`config.mk`:
```
export PLATFORM = ihp-sg13g2
export DESIGN_NAME = initialization_sequence_controller
export DESIGN_NICKNAME = d
export VERILOG_FILES = /design/src/rtl/initialization_sequence_controller.sv
export SDC_FILE = /design/constraint.sdc
export NUM_CORES = 1
export LEC_CHECK = 0
export ABC_AREA = 1
export BUFFER_PORTS_ARGS = -buffer_cell sg13g2_buf_2
export CORE_MARGIN = 20
export CORE_UTILIZATION = 54
export DETAILED_ROUTE_END_ITERATION = 10
export GPL_ROUTABILITY_DRIVEN = 1
export GPL_TIMING_DRIVEN = 0
export MAX_ROUTING_LAYER = Metal4
export PLACE_DENSITY_LB_ADDON = 0.2
export RECOVER_POWER = 25
export SLEW_MARGIN = 20
export SYNTH_ARGS = -nofsm -noshare
export SYNTH_HDL_FRONTEND = slang
export SYNTH_SLANG_ARGS = --single-unit
```
`constraint.sdc`:
```
create_clock -name clock -period 3.07 [get_ports clock]
set_clock_uncertainty 0.15 [all_clocks]
set_input_delay 0.614 -clock clock [delete_from_list [all_inputs] [get_ports clock]]
set_output_delay 0.614 -clock clock [all_outputs]
set_load 0.02 [all_outputs]
```
`src/rtl/initialization_sequence_controller.sv`:
```
// 8259A initialization/operation command-word sequencer: decodes CPU writes into ICW1..ICW4 / OCW1..OCW3
// strobes and keeps the sequencing-relevant configuration fields.
module initialization_sequence_controller #(
    parameter bit LOCK_OCW_UNTIL_INIT = 1'b1
) (
    input  logic       clock,
    input  logic       reset_n,
    input  logic       write_enable,
    input  logic       address_0,
    input  logic [7:0] internal_data_bus,
    output logic       write_initial_command_word_1,
    output logic       write_initial_command_word_2,
    output logic       write_initial_command_word_3,
    output logic       write_initial_command_word_4,
    output logic       write_operation_control_word_1,
    output logic       write_operation_control_word_2,
    output logic       write_operation_control_word_3,
    output logic [2:0] initialization_state,
    output logic       initialization_complete,
    output logic       single_or_cascade_config,
    output logic       set_icw4_config,
    output logic [4:0] interrupt_vector_base,
    output logic [7:0] cascade_config,
    output logic [4:0] icw4_config
);

    typedef enum logic [2:0] {
        IDLE      = 3'd0,
        WAIT_ICW2 = 3'd1,
        WAIT_ICW3 = 3'd2,
        WAIT_ICW4 = 3'd3,
        READY     = 3'd4
    } state_t;

    // Strobe vector bit order: ICW1..ICW4 in [3:0], OCW1..OCW3 in [6:4].
    state_t     state_q, state_d;
    logic [6:0] strobe_q, strobe_d;
    logic       we_q;
    logic       sngl_q, sngl_d;
    logic       ic4_q, ic4_d;
    logic [4:0] vec_q, vec_d;
    logic [7:0] cas_q, cas_d;
    logic [4:0] icw4_q, icw4_d;
    logic       accept;
    logic       ocw_allowed;

    assign accept = write_enable & ~we_q;

    always_comb begin
        state_d     = state_q;
        strobe_d    = '0;
        sngl_d      = sngl_q;
        ic4_d       = ic4_q;
        vec_d       = vec_q;
        cas_d       = cas_q;
        icw4_d      = icw4_q;
        ocw_allowed = 1'b0;

        case (state_q)
            IDLE:      ocw_allowed = ~LOCK_OCW_UNTIL_INIT;
            READY:     ocw_allowed = 1'b1;
            WAIT_ICW2,
            WAIT_ICW3,
            WAIT_ICW4: ocw_allowed = 1'b0;
            default:   state_d = IDLE;
        endcase

        if (accept) begin
            if (!address_0 && internal_data_bus[4]) begin
                strobe_d[0] = 1'b1;
                sngl_d      = internal_data_bus[1];
                ic4_d       = internal_data_bus[0];
                icw4_d      = '0;
                state_d     = WAIT_ICW2;
            end else if (ocw_allowed) begin
                if (address_0)                  strobe_d[4] = 1'b1;
                else if (!internal_data_bus[3]) strobe_d[5] = 1'b1;
                else                            strobe_d[6] = 1'b1;
            end else if (address_0) begin
                case (state_q)
                    WAIT_ICW2: begin
                        strobe_d[1] = 1'b1;
                        vec_d       = internal_data_bus[7:3];
                        if (!sngl_q)    state_d = WAIT_ICW3;
                        else if (ic4_q) state_d = WAIT_ICW4;
                        else            state_d = READY;
                    end
                    WAIT_ICW3: begin
                        strobe_d[2] = 1'b1;
                        cas_d       = internal_data_bus;
                        state_d     = ic4_q ? WAIT_ICW4 : READY;
                    end
                    WAIT_ICW4: begin
                        strobe_d[3] = 1'b1;
                        icw4_d      = internal_data_bus[4:0];
                        state_d     = READY;
                    end
                    default: ;
                endcase
            end
        end
    end

    always_ff @(posedge clock or negedge reset_n) begin
        if (!reset_n) begin
            state_q  <= IDLE;
            strobe_q <= '0;
            we_q     <= 1'b0;
            sngl_q   <= 1'b0;
            ic4_q    <= 1'b0;
            vec_q    <= '0;
            cas_q    <= '0;
            icw4_q   <= '0;
        end else begin
            state_q  <= state_d;
            strobe_q <= strobe_d;
            we_q     <= write_enable;
            sngl_q   <= sngl_d;
            ic4_q    <= ic4_d;
            vec_q    <= vec_d;
            cas_q    <= cas_d;
            icw4_q   <= icw4_d;
        end
    end

    assign write_initial_command_word_1   = strobe_q[0];
    assign write_initial_command_word_2   = strobe_q[1];
    assign write_initial_command_word_3   = strobe_q[2];
    assign write_initial_command_word_4   = strobe_q[3];
    assign write_operation_control_word_1 = strobe_q[4];
    assign write_operation_control_word_2 = strobe_q[5];
    assign write_operation_control_word_3 = strobe_q[6];
    assign initialization_state           = state_q;
    assign initialization_complete        = (state_q == READY);
    assign single_or_cascade_config       = sngl_q;
    assign set_icw4_config                = ic4_q;
    assign interrupt_vector_base          = vec_q;
    assign cascade_config                 = cas_q;
    assign icw4_config                    = icw4_q;

endmodule

```
# After elaboration in Yosys (flattened, before gate mapping)
# Index checks and enable logic that the tools add are counted.
dict set report word_totals {
  register_bits 31
  in_bits 12
  output_inout_bits 31
  wordCells 53
}
dict set report op_classes {
  eq_ne 5
  muxes 26
  bitwise_logic 4
  n_reduce_logical 10
}
# op n
set ops {}
lappend ops {{two-way mux 3 bit} 10}
lappend ops {{two-way mux 5 bit} 4}
lappend ops {{AND reduction 5 bit} 2}
lappend ops {{case mux 3 bit (3 select lines)} 1}
lappend ops {{two-way mux 1 bit} 8}
lappend ops {{two-way mux 7 bit} 1}
lappend ops {{equality test 3 x 2 -> 1 bit, second input constant} 2}
lappend ops {{two-way mux 6 bit} 1}
lappend ops {{OR reduction 5 bit} 1}
lappend ops {{AND reduction 4 bit} 1}
lappend ops {{nonzero test 2 bit} 2}
lappend ops {{equality test 3 x 1 -> 1 bit, second input constant} 1}
lappend ops {{equality test 3 bit, second input constant} 1}
lappend ops {{zero test 3 bit} 1}
lappend ops {{NOT 1 bit} 3}
lappend ops {{two-way mux 2 bit} 1}
lappend ops {{!= test 2 x 1 -> 1 bit, second input constant} 1}
lappend ops {{AND reduction 2 bit} 1}
lappend ops {{bitwise AND 1 bit} 1}
lappend ops {{logical AND 1 bit} 1}
lappend ops {{zero test 1 bit} 1}

# Logic depth before layout (Yosys ltp)
# Gate-level depths: netlist of run 1.
dict set report logic_depth {
  word_depth 8
  depth_mapped 7
  depth_no_buf 7
}

# Worst setup path before layout of run 1
# OpenSTA, ideal clock, no wires.
dict set report synth_path {
  path_kind {input -> register}
  start {input port write_enable}
  end {register cas_q[1], in the netlist cascade_config[1]}
  arrival_time_ns 1.168
  required_time_ns 2.798
  setup_slack_ns 1.630
  cell_stages 6
  n_path_buf 1
  cell_sequence {nand3_1 -> nor2_2 -> nand2_2 -> buf_8 -> nand2_1 -> o21ai_1}
}
dict set report synth_between {
  elab_chain_cells 2
}
# element line
set synth_lines {}
lappend synth_lines {{start: declaration} 8} ;# input logic write_enable,
lappend synth_lines {{bitwise AND 1 bit} 47} ;# assign accept = write_enable & ~we_q;
lappend synth_lines {{AND reduction 5 bit (no source line)} --}
lappend synth_lines {{end signal: assignment} 121} ;# cas_q <= cas_d;
lappend synth_lines {{end: declaration} 42} ;# logic [7:0] cas_q, cas_d;
# No other way between the ends.
# A chain may end at the register's enable or synchronous reset.

# Worst setup path after layout of run 1
dict set report layout_path {
  start {input port write_enable}
  end {register cas_q[5], in the netlist cascade_config[5]}
}
# The elaborated chain is that of the path after synthesis.

==> metrics.txt, run 1 <==
# TYPE chip_impl_metric gauge
chip_impl_metric{name="initialDrtViolationCount",unit=""} 54
chip_impl_info{name="synth.top_cells.by_area",value="sg13g2_dfrbpq_1 (66%), sg13g2_nand2_1 (10%), sg13g2_o21ai_1 (6.7%)"} 1
chip_impl_metric{name="number_of_standard_cells_after_synthesis",unit=""} 130
chip_impl_metric{name="holdPathStages",unit=""} 2
chip_impl_metric{name="hold-worst-slack",unit="ps"} 145.0
chip_impl_metric{name="gpl.final_weighted_congestion",unit=""} 0.6667
chip_impl_info{name="critPathKind",value="in -> reg"} 1
chip_impl_info{name="crit_path_end_kind",value="flip-flop"} 1
chip_impl_metric{name="ir_drop",unit="uV"} 3615
chip_impl_metric{name="setup-tns-final",unit="ps"} 0
chip_impl_info{name="worstReg2RegEnd",value="cascade_config[5]"} 1
chip_impl_metric{name="top_level_port_count",unit=""} 43
chip_impl_metric{name="hpwlAfterDp",unit="um"} 3611
chip_impl_metric{name="slew_headroom",unit="%"} 90.20
chip_impl_metric{name="drt_pass1_iterations",unit=""} 4
chip_impl_metric{name="rows",unit=""} 16
chip_impl_metric{name="final_core_util",unit="%"} 71.90
chip_impl_metric{name="largest_net_degree_at_the_start_of_global_routing",unit=""} 9
chip_impl_metric{name="setup_violating_endpoint_count_in_the_final_report",unit=""} 0
chip_impl_metric{name="timing.critical_path.fanout_max",unit=""} 8
chip_impl_metric{name="numCtsBuffers",unit=""} 9
chip_impl_metric{name="filler_cell_count",unit=""} 199
chip_impl_metric{name="ant_nets",unit=""} 0
chip_impl_metric{name="crit_path_max_incr_delay",unit="ps"} 240
chip_impl_metric{name="synth.top_cell.area_share",unit="%"} 66.22
chip_impl_metric{name="area_growth",unit="%"} 22.86
chip_impl_metric{name="n_tap_cell",unit=""} 0
chip_impl_metric{name="rrSetupSlack",unit="ps"} 1670
chip_impl_metric{name="max_fanout_violation_count",unit=""} 0
chip_impl_metric{name="placeableCoreArea",unit="um^2"} 3919
chip_impl_metric{name="grt_pass1_vias",unit=""} 1109
chip_impl_metric{name="global_route_wire_length_before_repair",unit="um"} 7192
chip_impl_metric{name="final_max_slew_viol_count",unit=""} 0
chip_impl_metric{name="drive_above_1_share",unit="%"} 30.00
chip_impl_metric{name="cp_data_required_time",unit="ps"} 3010
chip_impl_metric{name="post_cts.repair.setup_buffers",unit=""} 0
chip_impl_metric{name="syn_nets",unit=""} 142
chip_impl_metric{name="dieWidth",unit="um"} 105.2
chip_impl_metric{name="number_of_violations_of_the_max_capacitance_limit",unit=""} 0
chip_impl_metric{name="yosys_register_bits",unit=""} 31
chip_impl_metric{name="critPathArrivalTime",unit="ps"} 1620
chip_impl_info{name="crit-reg2reg-launch",value="we_q"} 1
chip_impl_metric{name="totalWireLength",unit="um"} 4505
chip_impl_metric{name="leakagePower",unit="nW"} 81.74
chip_impl_metric{name="globalRouteTotalUtil",unit="%"} 8.774
chip_impl_metric{name="grt_antenna_before_repair",unit=""} 0
chip_impl_metric{name="share_of_the_yosys_chip_area_belonging_to_registers",unit="%"} 66.22
chip_impl_info{name="worst_min_delay_path_category",value="reg -> reg"} 1
chip_impl_info{name="synth_ff_type",value="sg13g2_dfrbpq_1"} 1
chip_impl_metric{name="r2r_cell_count",unit=""} 7
chip_impl_metric{name="power_per_cell_area",unit="nW/um^2"} 390.3
chip_impl_info{name="worst_path_max_delay_cell",value="sg13g2_nand3_1"} 1
chip_impl_metric{name="clkLatencyLatePin",unit="ps"} 220
chip_impl_metric{name="cts_hold_repair.buffers",unit=""} 0
chip_impl_info{name="holdCritStartpoint",value="cascade_config[2]"} 1
chip_impl_info{name="clockRootBuffer",value="sg13g2_buf_2"} 1
chip_impl_metric{name="routedWlPerCell",unit="um"} 23.71
chip_impl_info{name="setup_repair_after_global_routing_missed_its_margin",value="no"} 1
chip_impl_metric{name="vias_per_cell",unit=""} 5.405
chip_impl_metric{name="final_period_minus_worst_setup_slack",unit="ps"} 1676
chip_impl_info{name="outcome",value="completed"} 1
chip_impl_metric{name="place.port_buffers",unit=""} 42
chip_impl_info{name="critical_path.most_common_cell",value="sg13g2_buf_1"} 1
chip_impl_metric{name="ys_warn_count",unit=""} 1
chip_impl_metric{name="final-hold-violation-count",unit=""} 0
chip_impl_metric{name="chipHeight",unit="um"} 105.2
chip_impl_metric{name="die_area",unit="um^2"} 11060
chip_impl_info{name="synth.cells.most_frequent",value="sg13g2_nand2_1 (33), sg13g2_dfrbpq_1 (31), sg13g2_inv_1 (17), sg13g2_o21ai_1 (17), sg13g2_nor2_1 (9)"} 1
chip_impl_info{name="startpoint_type",value="input port"} 1
chip_impl_metric{name="grt-ovfl-total",unit=""} 0
chip_impl_metric{name="cts-resized-gates",unit=""} 0
chip_impl_metric{name="yosys.cell_types.count",unit=""} 16
chip_impl_info{name="worstHoldEndpoint",value="cascade_config[2]"} 1
chip_impl_metric{name="clock_tree.htree_level_count",unit=""} 3
chip_impl_metric{name="route.detailed.drc",unit=""} 0
chip_impl_metric{name="max_freq",unit="MHz"} 596.8
chip_impl_metric{name="mapped_cell_area",unit="um^2"} 2293
chip_impl_metric{name="antenna_cells_inserted",unit=""} 0
chip_impl_info{name="cells_along_the_critical_path",value="buf_1, nand3_1, nor2_2, nand2_2, buf_8, buf_1, o21ai_1"} 1
chip_impl_metric{name="worst_slew_pin_slew",unit="ps"} 245.6
chip_impl_info{name="cts_tree",value="done"} 1
chip_impl_metric{name="numClockSinks",unit=""} 31
chip_impl_metric{name="final_layout_net_count",unit=""} 203
chip_impl_metric{name="num_vias",unit=""} 1027
chip_impl_metric{name="synth_area_per_inst",unit="um^2"} 17.64
chip_impl_info{name="synth.most_common_cell",value="sg13g2_nand2_1"} 1
chip_impl_info{name="netlist.top_cell.by_area",value="sg13g2_dfrbpq_1"} 1
chip_impl_metric{name="cts_max_path_buffers",unit=""} 2
chip_impl_metric{name="layout_worst_path_cycle_share",unit="%"} 54.58
chip_impl_metric{name="initial_core_util",unit="%"} 58.52
chip_impl_metric{name="worst_setup_hold_path_clk_slew",unit="ps"} 50
[report_power, final]
group          internal, mW  switching, mW  total [mW]
logic                0.0926          0.143       0.236
clock network        0.0582         0.0839       0.142
registers             0.685         0.0368       0.722
[registers in the layout (all words and copies together), names as in the netlist]
signal and flops:
we_q 1, icw4_config 5, cascade_config 8, single_or_cascade_config 1
strobe_q 7, initialization_state 3, interrupt_vector_base 5, set_icw4_config 1
[layout make-up]
class                   count  area (um^2)  share of cell area [%]
flip-flops and latches     31         1519                   53.90
multi-input cells          77        627.8                   22.28
repair buffers             50        437.3                   15.52
inverters                  19        107.1                   3.799
clock buffers               9        81.65                   2.898
plain buffers               3        39.92                   1.417
clock inverters             1        5.443                  0.1932
[layer usage]
| layer | vias up | wire [um] | global-route usage (%) |
|---|---|---|---|
| Metal3 | 9 | 2125 | 10.36 |
| Metal1 | 549 | - | - |
| Metal5 | - | 0 | - |
| Metal4 | 0 | 49 | 0 |
| Metal2 | 469 | 2330 | 15.40 |
[kinds of logic after synthesis]
logic type	after synthesis	share of synthesized area, %
AO/OA/AOI/OAI	19	7.516
buffers and inverters	22	6.408
flip-flops	31	66.22
AND/OR/NAND/NOR	58	19.86
[stage by stage]
step                area [um^2]  instances  power [mW]  setup slack, ps
finish                     2818        190       1.100             1394
global route               2818        190       1.155             1299
CTS                        2820        190       1.111             1426
detailed placement         2732        180      0.9707             1189
global placement           2674        172      0.9590             1420
floorplan                  2293        130      0.8537             1630
[cell usage in the layout (no fill, tap or decap)]
cell             netlist  final
sg13g2_a21oi_1         2      2
sg13g2_buf_1           1     10
sg13g2_buf_2           1     51
sg13g2_buf_8           1      1
sg13g2_dfrbpq_1       31     31
sg13g2_inv_1          17     18
sg13g2_inv_2           2      2
sg13g2_nand2_1        33     33
sg13g2_nand2_2         2      2
sg13g2_nand2b_1        1      1
sg13g2_nand3_1         7      7
sg13g2_nor2_1          9      9
sg13g2_nor2_2          1      1
sg13g2_nor2b_1         3      3
sg13g2_nor3_1          2      2
sg13g2_o21ai_1        17     17
[critical path: cells and delay by family]
kind	cells	cell delay (ps)
simple gates	3	540
buf+inv	3	340
compound gates	1	130
[how the worst max path moves through the flow]
stage                            start  cells after the start           endpoint
after floorplan           write_enable                      6  cascade_config[1]
after global placement       address_0                      6  cascade_config[5]
after detailed placement     address_0                      7  cascade_config[7]
after CTS                    address_0                      7  cascade_config[5]
after global routing      write_enable                      7  cascade_config[5]
final                     write_enable                      7  cascade_config[5]
Power figures use the tool's default switching activity.
==> run 2: changes to the inputs <==
--- a/config.mk
+++ b/config.mk
@@ -5,10 +5,10 @@
 export SDC_FILE = /design/constraint.sdc
 export NUM_CORES = 1
 export LEC_CHECK = 0
-export ABC_AREA = 1
+export ABC_AREA = 0
 export BUFFER_PORTS_ARGS = -buffer_cell sg13g2_buf_2
 export CORE_MARGIN = 20
-export CORE_UTILIZATION = 54
+export CORE_UTILIZATION = 50
 export DETAILED_ROUTE_END_ITERATION = 10
 export GPL_ROUTABILITY_DRIVEN = 1
 export GPL_TIMING_DRIVEN = 0
==> constraint.sdc (replaced) <==
create_clock -name clock -period 1.6 [get_ports clock]
set_clock_uncertainty 0.15 [all_clocks]
set_input_delay 0.32 -clock clock [delete_from_list [all_inputs] [get_ports clock]]
set_output_delay 0.32 -clock clock [all_outputs]
set_load 0.02 [all_outputs]
==> metrics.txt, run 2 <==
# TYPE chip_impl_metric gauge
chip_impl_info{name="outcome",value="completed"} 1
chip_impl_metric{name="slew_headroom",unit="%"} 81.43
chip_impl_metric{name="rrSetupSlack",unit="ps"} 290
chip_impl_metric{name="final_non_filler_cell_area",unit="um^2"} 2763
chip_impl_metric{name="leakagePower",unit="nW"} 109.0
chip_impl_info{name="synth.top_cells.by_area",value="sg13g2_dfrbpq_1 (67%), sg13g2_mux2_1 (8.0%), sg13g2_mux2_2 (4.4%)"} 1
chip_impl_info{name="crit_path_end_kind",value="output pin"} 1
chip_impl_metric{name="cp_data_required_time",unit="ps"} 1130
chip_impl_metric{name="totalWireLength",unit="um"} 4216
chip_impl_metric{name="clock_tree.htree_level_count",unit=""} 3
chip_impl_metric{name="post_cts.repair.setup_buffers",unit=""} 0
chip_impl_metric{name="final_max_slew_viol_count",unit=""} 0
chip_impl_metric{name="layout_worst_path_cycle_share",unit="%"} 87.02
chip_impl_info{name="startpoint_type",value="flip-flop"} 1
chip_impl_metric{name="gpl.final_weighted_congestion",unit=""} 0.6264
chip_impl_metric{name="max_fanout_violation_count",unit=""} 0
chip_impl_info{name="worst_path_max_delay_cell",value="sg13g2_dfrbpq_1"} 1
chip_impl_metric{name="rows",unit=""} 17
chip_impl_metric{name="grt-ovfl-total",unit=""} 0
chip_impl_metric{name="n_tap_cell",unit=""} 0
chip_impl_metric{name="holdPathStages",unit=""} 1
chip_impl_metric{name="num_vias",unit=""} 877
chip_impl_info{name="worstReg2RegEnd",value="cascade_config[0]"} 1
chip_impl_info{name="synth_comb_area_leader",value="simple AND/OR/NAND/NOR gates"} 1
chip_impl_metric{name="drive_above_1_share",unit="%"} 35.90
chip_impl_metric{name="power_per_cell_area",unit="nW/um^2"} 814.7
chip_impl_info{name="setup_repair_after_global_routing_missed_its_margin",value="no"} 1
chip_impl_metric{name="routedWlPerCell",unit="um"} 27.03
chip_impl_info{name="synth.cells.most_frequent",value="sg13g2_dfrbpq_1 (31), sg13g2_nand2_1 (12), sg13g2_mux2_1 (10), sg13g2_o21ai_1 (6)"} 1
chip_impl_metric{name="hpwlAfterDp",unit="um"} 3269
chip_impl_info{name="crit-reg2reg-launch",value="we_q"} 1
chip_impl_info{name="critPathKind",value="reg -> out"} 1
chip_impl_metric{name="yosys.cell_types.count",unit=""} 17
chip_impl_metric{name="placeableCoreArea",unit="um^2"} 4287
chip_impl_info{name="synth.most_common_cell",value="sg13g2_dfrbpq_1"} 1
chip_impl_metric{name="yosys.area_share.simple",unit="%"} 12.95
chip_impl_metric{name="worst_setup_hold_path_clk_slew",unit="ps"} 50
chip_impl_metric{name="route.detailed.drc",unit=""} 0
chip_impl_metric{name="synth_area_per_inst",unit="um^2"} 23.01
chip_impl_metric{name="ys_warn_count",unit=""} 1
chip_impl_metric{name="ir_drop",unit="uV"} 5589
chip_impl_metric{name="setup-tns-final",unit="ps"} 0
chip_impl_metric{name="max_freq",unit="MHz"} 718.2
chip_impl_metric{name="crit_path_max_incr_delay",unit="ps"} 250
chip_impl_metric{name="syn_nets",unit=""} 110
chip_impl_metric{name="dieWidth",unit="um"} 107.2
chip_impl_metric{name="drt_pass1_iterations",unit=""} 3
chip_impl_metric{name="share_of_the_yosys_chip_area_belonging_to_registers",unit="%"} 67.34
chip_impl_metric{name="largest_net_degree_at_the_start_of_global_routing",unit=""} 9
chip_impl_info{name="critPathCapture",value="initialization_complete"} 1
chip_impl_info{name="clockRootBuffer",value="sg13g2_buf_2"} 1
chip_impl_metric{name="mux_share_of_post_synthesis_cell_area",unit="%"} 12.47
chip_impl_metric{name="chipHeight",unit="um"} 107.2
chip_impl_metric{name="die_area",unit="um^2"} 11480
chip_impl_metric{name="globalRouteTotalUtil",unit="%"} 7.744
chip_impl_metric{name="vias_per_cell",unit=""} 5.622
chip_impl_info{name="layout.cells.most_common_list",value="sg13g2_buf_2 (49), sg13g2_dfrbpq_1 (31), sg13g2_nand2_1 (12)"} 1
chip_impl_metric{name="top_level_port_count",unit=""} 43
chip_impl_metric{name="detailed_place.area",unit="um^2"} 2680
chip_impl_metric{name="critPathArrivalTime",unit="ps"} 920
chip_impl_info{name="worst_min_delay_path_category",value="in -> reg"} 1
chip_impl_metric{name="final_layout_net_count",unit=""} 169
chip_impl_info{name="netlist.top_cell.by_area",value="sg13g2_dfrbpq_1"} 1
chip_impl_metric{name="synth_compound_area_share",unit="%"} 4.988
chip_impl_metric{name="mapped_cell_area",unit="um^2"} 2255
chip_impl_info{name="layout.cells.most_common",value="sg13g2_buf_2"} 1
chip_impl_metric{name="grt_antenna_before_repair",unit=""} 0
chip_impl_metric{name="worst_slew_pin_slew",unit="ps"} 465.7
chip_impl_info{name="cts_tree",value="done"} 1
chip_impl_metric{name="setup_violating_endpoint_count_in_the_final_report",unit=""} 0
chip_impl_metric{name="number_of_standard_cells_after_synthesis",unit=""} 98
chip_impl_metric{name="initial_core_util",unit="%"} 52.60
chip_impl_metric{name="number_of_violations_of_the_max_capacitance_limit",unit=""} 0
chip_impl_info{name="cells_along_the_critical_path",value="inv_1, nor3_1, buf_2"} 1
chip_impl_metric{name="numCtsBuffers",unit=""} 9
chip_impl_metric{name="grt_pass1_vias",unit=""} 946
chip_impl_metric{name="area_growth",unit="%"} 22.53
chip_impl_metric{name="numClockSinks",unit=""} 31
chip_impl_metric{name="xor_and_xnor_fraction_of_the_mapped_netlist_area",unit="%"} 0
chip_impl_metric{name="global_route_wire_length_before_repair",unit="um"} 6422
chip_impl_metric{name="final-hold-violation-count",unit=""} 0
chip_impl_info{name="synth_ff_type",value="sg13g2_dfrbpq_1"} 1
chip_impl_metric{name="clkLatencyLatePin",unit="ps"} 230
chip_impl_metric{name="initialDrtViolationCount",unit=""} 48
chip_impl_metric{name="yosys_register_bits",unit=""} 31
chip_impl_metric{name="final_period_minus_worst_setup_slack",unit="ps"} 1392
chip_impl_metric{name="cts-resized-gates",unit=""} 0
chip_impl_metric{name="place.port_buffers",unit=""} 42
chip_impl_metric{name="filler_cell_count",unit=""} 222
chip_impl_metric{name="r2r_cell_count",unit=""} 6
chip_impl_metric{name="cts_max_path_buffers",unit=""} 2
chip_impl_metric{name="cts_hold_repair.buffers",unit=""} 0
chip_impl_metric{name="synth.top_cell.area_share",unit="%"} 67.34
chip_impl_metric{name="largest_register_ffs",unit=""} 8
chip_impl_info{name="crit_path_start",value="initialization_state[2]"} 1
chip_impl_metric{name="timing.critical_path.fanout_max",unit=""} 6
chip_impl_metric{name="ant_nets",unit=""} 0
chip_impl_metric{name="antenna_cells_inserted",unit=""} 0
[run 2: layout make-up]
| cell class | count | area, um^2 | area share (%) |
|---|---|---|---|
| clock inverters | 1 | 5.443 | 0.1970 |
| flip-flops and latches | 31 | 1519 | 54.96 |
| inverters | 4 | 21.77 | 0.7879 |
| plain buffers | 3 | 29.03 | 1.051 |
| repair buffers | 48 | 420.9 | 15.23 |
| multi-input cells | 60 | 685.8 | 24.82 |
| clock buffers | 9 | 81.65 | 2.955 |
[run 2: metal layers]
metal   track usage, %  up-vias  wire length (um)
Metal5               -        -                 0
Metal4               0        0                24
Metal3           8.622        4              1827
Metal2           14.32      399              2365
Metal1               -      474                 -
[run 2: worst min-delay path by stage]
stage	from	endpoint	slack, ps
after detailed placement	icw4_config[0]	icw4_config[0]	130
after CTS	write_enable	we_q	30
final	write_enable	we_q	50
after global routing	write_enable	we_q	20
after floorplan	we_q	strobe_q[5]	170
after global placement	icw4_config[1]	icw4_config[1]	130
[run 2: critical path, delay by kind of cell (launching register included)]
family | cells | cell delay [ps]
simple gates | 1 | 220
flops | 1 | 250
buf+inv | 2 | 240
[run 2: where the power goes]
part / internal, mW / switching [mW]
sequential: 1.35 / 0.0914
clock: 0.112 / 0.165
combinational: 0.257 / 0.272
total: 1.72 / 0.529
[run 2: metrics by stage]
stage	power [mW]	setup slack (ps)	hold slack, ps	cells	utilization, %
finish	2.251	207.6	45.64	156	64.45
global route	2.347	76.21	15.05	156	64.45
CTS	2.277	180.2	27.92	156	64.54
detailed placement	2.005	73.33	133.8	146	62.51
global placement	1.981	93.96	133.4	140	61.49
floorplan	1.753	338.4	166.1	98	-
[run 2: kinds of logic after synthesis]
family | Yosys count
and+or+nand+nor | 33
DFF | 31
muxes | 15
AOI/OAI and AO/OA | 12
buffers and inverters | 7
==> run 3: changes to the inputs <==
--- a/config.mk
+++ b/config.mk
@@ -5,7 +5,7 @@
 export SDC_FILE = /design/constraint.sdc
 export NUM_CORES = 1
 export LEC_CHECK = 0
-export ABC_AREA = 0
+export ABC_AREA = 1
 export BUFFER_PORTS_ARGS = -buffer_cell sg13g2_buf_2
 export CORE_MARGIN = 20
 export CORE_UTILIZATION = 50
==> constraint.sdc (replaced) <==
create_clock -name clock -period 1.29 [get_ports clock]
set_clock_uncertainty 0.15 [all_clocks]
set_input_delay 0.258 -clock clock [delete_from_list [all_inputs] [get_ports clock]]
set_output_delay 0.258 -clock clock [all_outputs]
set_load 0.02 [all_outputs]
==> metrics.txt, run 3 (same netlist as run 1, synthesis figures left out) <==
# TYPE chip_impl_metric gauge
chip_impl_metric{name="drive_above_1_share",unit="%"} 31.12
chip_impl_metric{name="numCtsBuffers",unit=""} 9
chip_impl_metric{name="power_per_cell_area",unit="nW/um^2"} 912.6
chip_impl_metric{name="setup_violating_endpoint_count_in_the_final_report",unit=""} 0
chip_impl_metric{name="ir_drop",unit="uV"} 12650
chip_impl_metric{name="area_growth",unit="%"} 25.71
chip_impl_metric{name="layout_worst_path_cycle_share",unit="%"} 92.59
chip_impl_metric{name="globalRouteTotalUtil",unit="%"} 8.191
chip_impl_info{name="layout.cells.most_common",value="sg13g2_buf_2"} 1
chip_impl_metric{name="vias_per_cell",unit=""} 5.270
chip_impl_metric{name="grt-ovfl-total",unit=""} 0
chip_impl_info{name="worst_min_delay_path_category",value="in -> reg"} 1
chip_impl_metric{name="gpl.final_weighted_congestion",unit=""} 0.6269
chip_impl_metric{name="worst_setup_hold_path_clk_slew",unit="ps"} 50
chip_impl_metric{name="initial_core_util",unit="%"} 53.11
chip_impl_metric{name="filler_cell_count",unit=""} 224
chip_impl_metric{name="worst_slew_pin_slew",unit="ps"} 229.0
chip_impl_metric{name="grt_antenna_before_repair",unit=""} 0
chip_impl_metric{name="clkLatencyLatePin",unit="ps"} 230
chip_impl_metric{name="r2r_cell_count",unit=""} 8
chip_impl_metric{name="place.port_buffers",unit=""} 42
chip_impl_metric{name="cts_max_path_buffers",unit=""} 2
chip_impl_metric{name="holdPathStages",unit=""} 2
chip_impl_metric{name="antenna_cells_inserted",unit=""} 0
chip_impl_metric{name="critPathArrivalTime",unit="ps"} 1140
chip_impl_metric{name="initialDrtViolationCount",unit=""} 42
chip_impl_info{name="crit_path_end_kind",value="flip-flop"} 1
chip_impl_metric{name="global_route_wire_length_before_repair",unit="um"} 7041
chip_impl_metric{name="placeableCoreArea",unit="um^2"} 4318
chip_impl_info{name="outcome",value="completed"} 1
chip_impl_metric{name="clock_tree.htree_level_count",unit=""} 3
chip_impl_metric{name="chipHeight",unit="um"} 107.7
chip_impl_metric{name="final-hold-violation-count",unit=""} 0
chip_impl_metric{name="hpwlAfterDp",unit="um"} 3559
chip_impl_metric{name="n_tap_cell",unit=""} 0
chip_impl_info{name="setup_repair_after_global_routing_missed_its_margin",value="no"} 1
chip_impl_metric{name="numClockSinks",unit=""} 31
chip_impl_metric{name="max_freq",unit="MHz"} 837.3
chip_impl_metric{name="final_core_util",unit="%"} 66.76
chip_impl_metric{name="cp_data_required_time",unit="ps"} 1240
chip_impl_metric{name="rows",unit=""} 17
chip_impl_metric{name="die_area",unit="um^2"} 11600
chip_impl_metric{name="drt_pass1_iterations",unit=""} 4
chip_impl_metric{name="final_period_minus_worst_setup_slack",unit="ps"} 1194
chip_impl_metric{name="final_layout_net_count",unit=""} 209
chip_impl_info{name="cts_tree",value="done"} 1
chip_impl_info{name="clockRootBuffer",value="sg13g2_buf_2"} 1
chip_impl_metric{name="grt_pass1_vias",unit=""} 1133
chip_impl_metric{name="route.detailed.drc",unit=""} 0
chip_impl_info{name="critPathKind",value="reg -> reg"} 1
chip_impl_metric{name="slew_headroom",unit="%"} 90.87
chip_impl_metric{name="num_vias",unit=""} 1033
chip_impl_metric{name="max_fanout_violation_count",unit=""} 0
chip_impl_metric{name="dieWidth",unit="um"} 107.7
chip_impl_metric{name="largest_register_ffs",unit=""} 8
chip_impl_metric{name="timing.critical_path.fanout_max",unit=""} 8
chip_impl_metric{name="totalWireLength",unit="um"} 4528
chip_impl_metric{name="top_level_port_count",unit=""} 43
chip_impl_info{name="startpoint_type",value="flip-flop"} 1
chip_impl_metric{name="final_max_slew_viol_count",unit=""} 0
chip_impl_info{name="layout.cells.most_common_list",value="sg13g2_buf_2 (54), sg13g2_nand2_1 (33), sg13g2_dfrbpq_1 (31)"} 1
chip_impl_metric{name="ant_nets",unit=""} 0
chip_impl_metric{name="routedWlPerCell",unit="um"} 23.10
chip_impl_metric{name="leakagePower",unit="nW"} 104.7
chip_impl_metric{name="largest_net_degree_at_the_start_of_global_routing",unit=""} 9
chip_impl_metric{name="setup-tns-final",unit="ps"} 0
chip_impl_metric{name="number_of_violations_of_the_max_capacitance_limit",unit=""} 0
## run 3: changes by cell type in the layout (fill, tap and decap cells not counted), moves of 6 or more
cell            before  now
sg13g2_nor2_1        3    9
sg13g2_inv_1         5   18
sg13g2_mux2_1       10    0
sg13g2_o21ai_1       6   17
sg13g2_nand2_1      12   33
## run 3: repair_timing
action                     4_1_cts  5_1_grt
setup buffers                    1        5
resized for setup                0        4
hold endpoints to repair         1        0
setup endpoints to repair        6       11
pin swaps                        0        1
hold buffers                     1        0
## run 3: path summary, 6_finish.rpt
check                                    startpoint                        to  slack [ps]
max                                            we_q         cascade_config[7]         100
min                            internal_data_bus[3]               strobe_q[5]          10
max reg2reg                                    we_q         cascade_config[7]         100
min reg2reg                interrupt_vector_base[3]  interrupt_vector_base[3]         140
max in group asynchronous                   reset_n  interrupt_vector_base[1]         370
min in group asynchronous                   reset_n               strobe_q[4]         330
## run 3: layout make-up
type	instances	area (um^2)	area share (%)
multi-input cells	77	635.0	22.03
flip-flops and latches	31	1519	52.67
repair buffers	56	495.3	17.18
clock buffers	9	81.65	2.832
clock inverters	1	5.443	0.1888
inverters	19	107.1	3.713
plain buffers	3	39.92	1.385
## run 3: layer usage
layer,global-route usage (%),wire length [um],part of all wire (%),vias up
Metal5,-,0,0,-
Metal4,0,55,1.2,0
Metal3,9.359,2009,44,9
Metal2,14.83,2463,54,462
Metal1,-,-,-,562
## run 3: worst max-delay path: stages (launching register included)
cell and delay, ps:
sg13g2_dfrbpq_1 190, sg13g2_inv_2 30, sg13g2_nand3_1 90, sg13g2_buf_1 110, sg13g2_nor2_2 80, sg13g2_nand2_2 100, sg13g2_buf_8 100, sg13g2_buf_2 110
sg13g2_o21ai_1 100
## run 3: metrics by stage
step	setup slack, ps	cells	total power, mW	hold WS [ps]	cell area [um^2]
global placement	0.7115	172	2.283	127.3	2674
global route	5.282	196	2.757	2.286	2883
finish	95.62	196	2.631	10.80	2883
floorplan	205.9	130	2.032	140.2	2293
CTS	6.289	191	2.648	7.312	2836
detailed placement	-204.7	179	2.308	130.0	2725
## run 3: power breakdown
group          internal, mW  switching [mW]  total, mW
clock network         0.139           0.211      0.349
registers              1.63          0.0911       1.72
logic                 0.225           0.335      0.561
total                  1.99           0.637       2.63
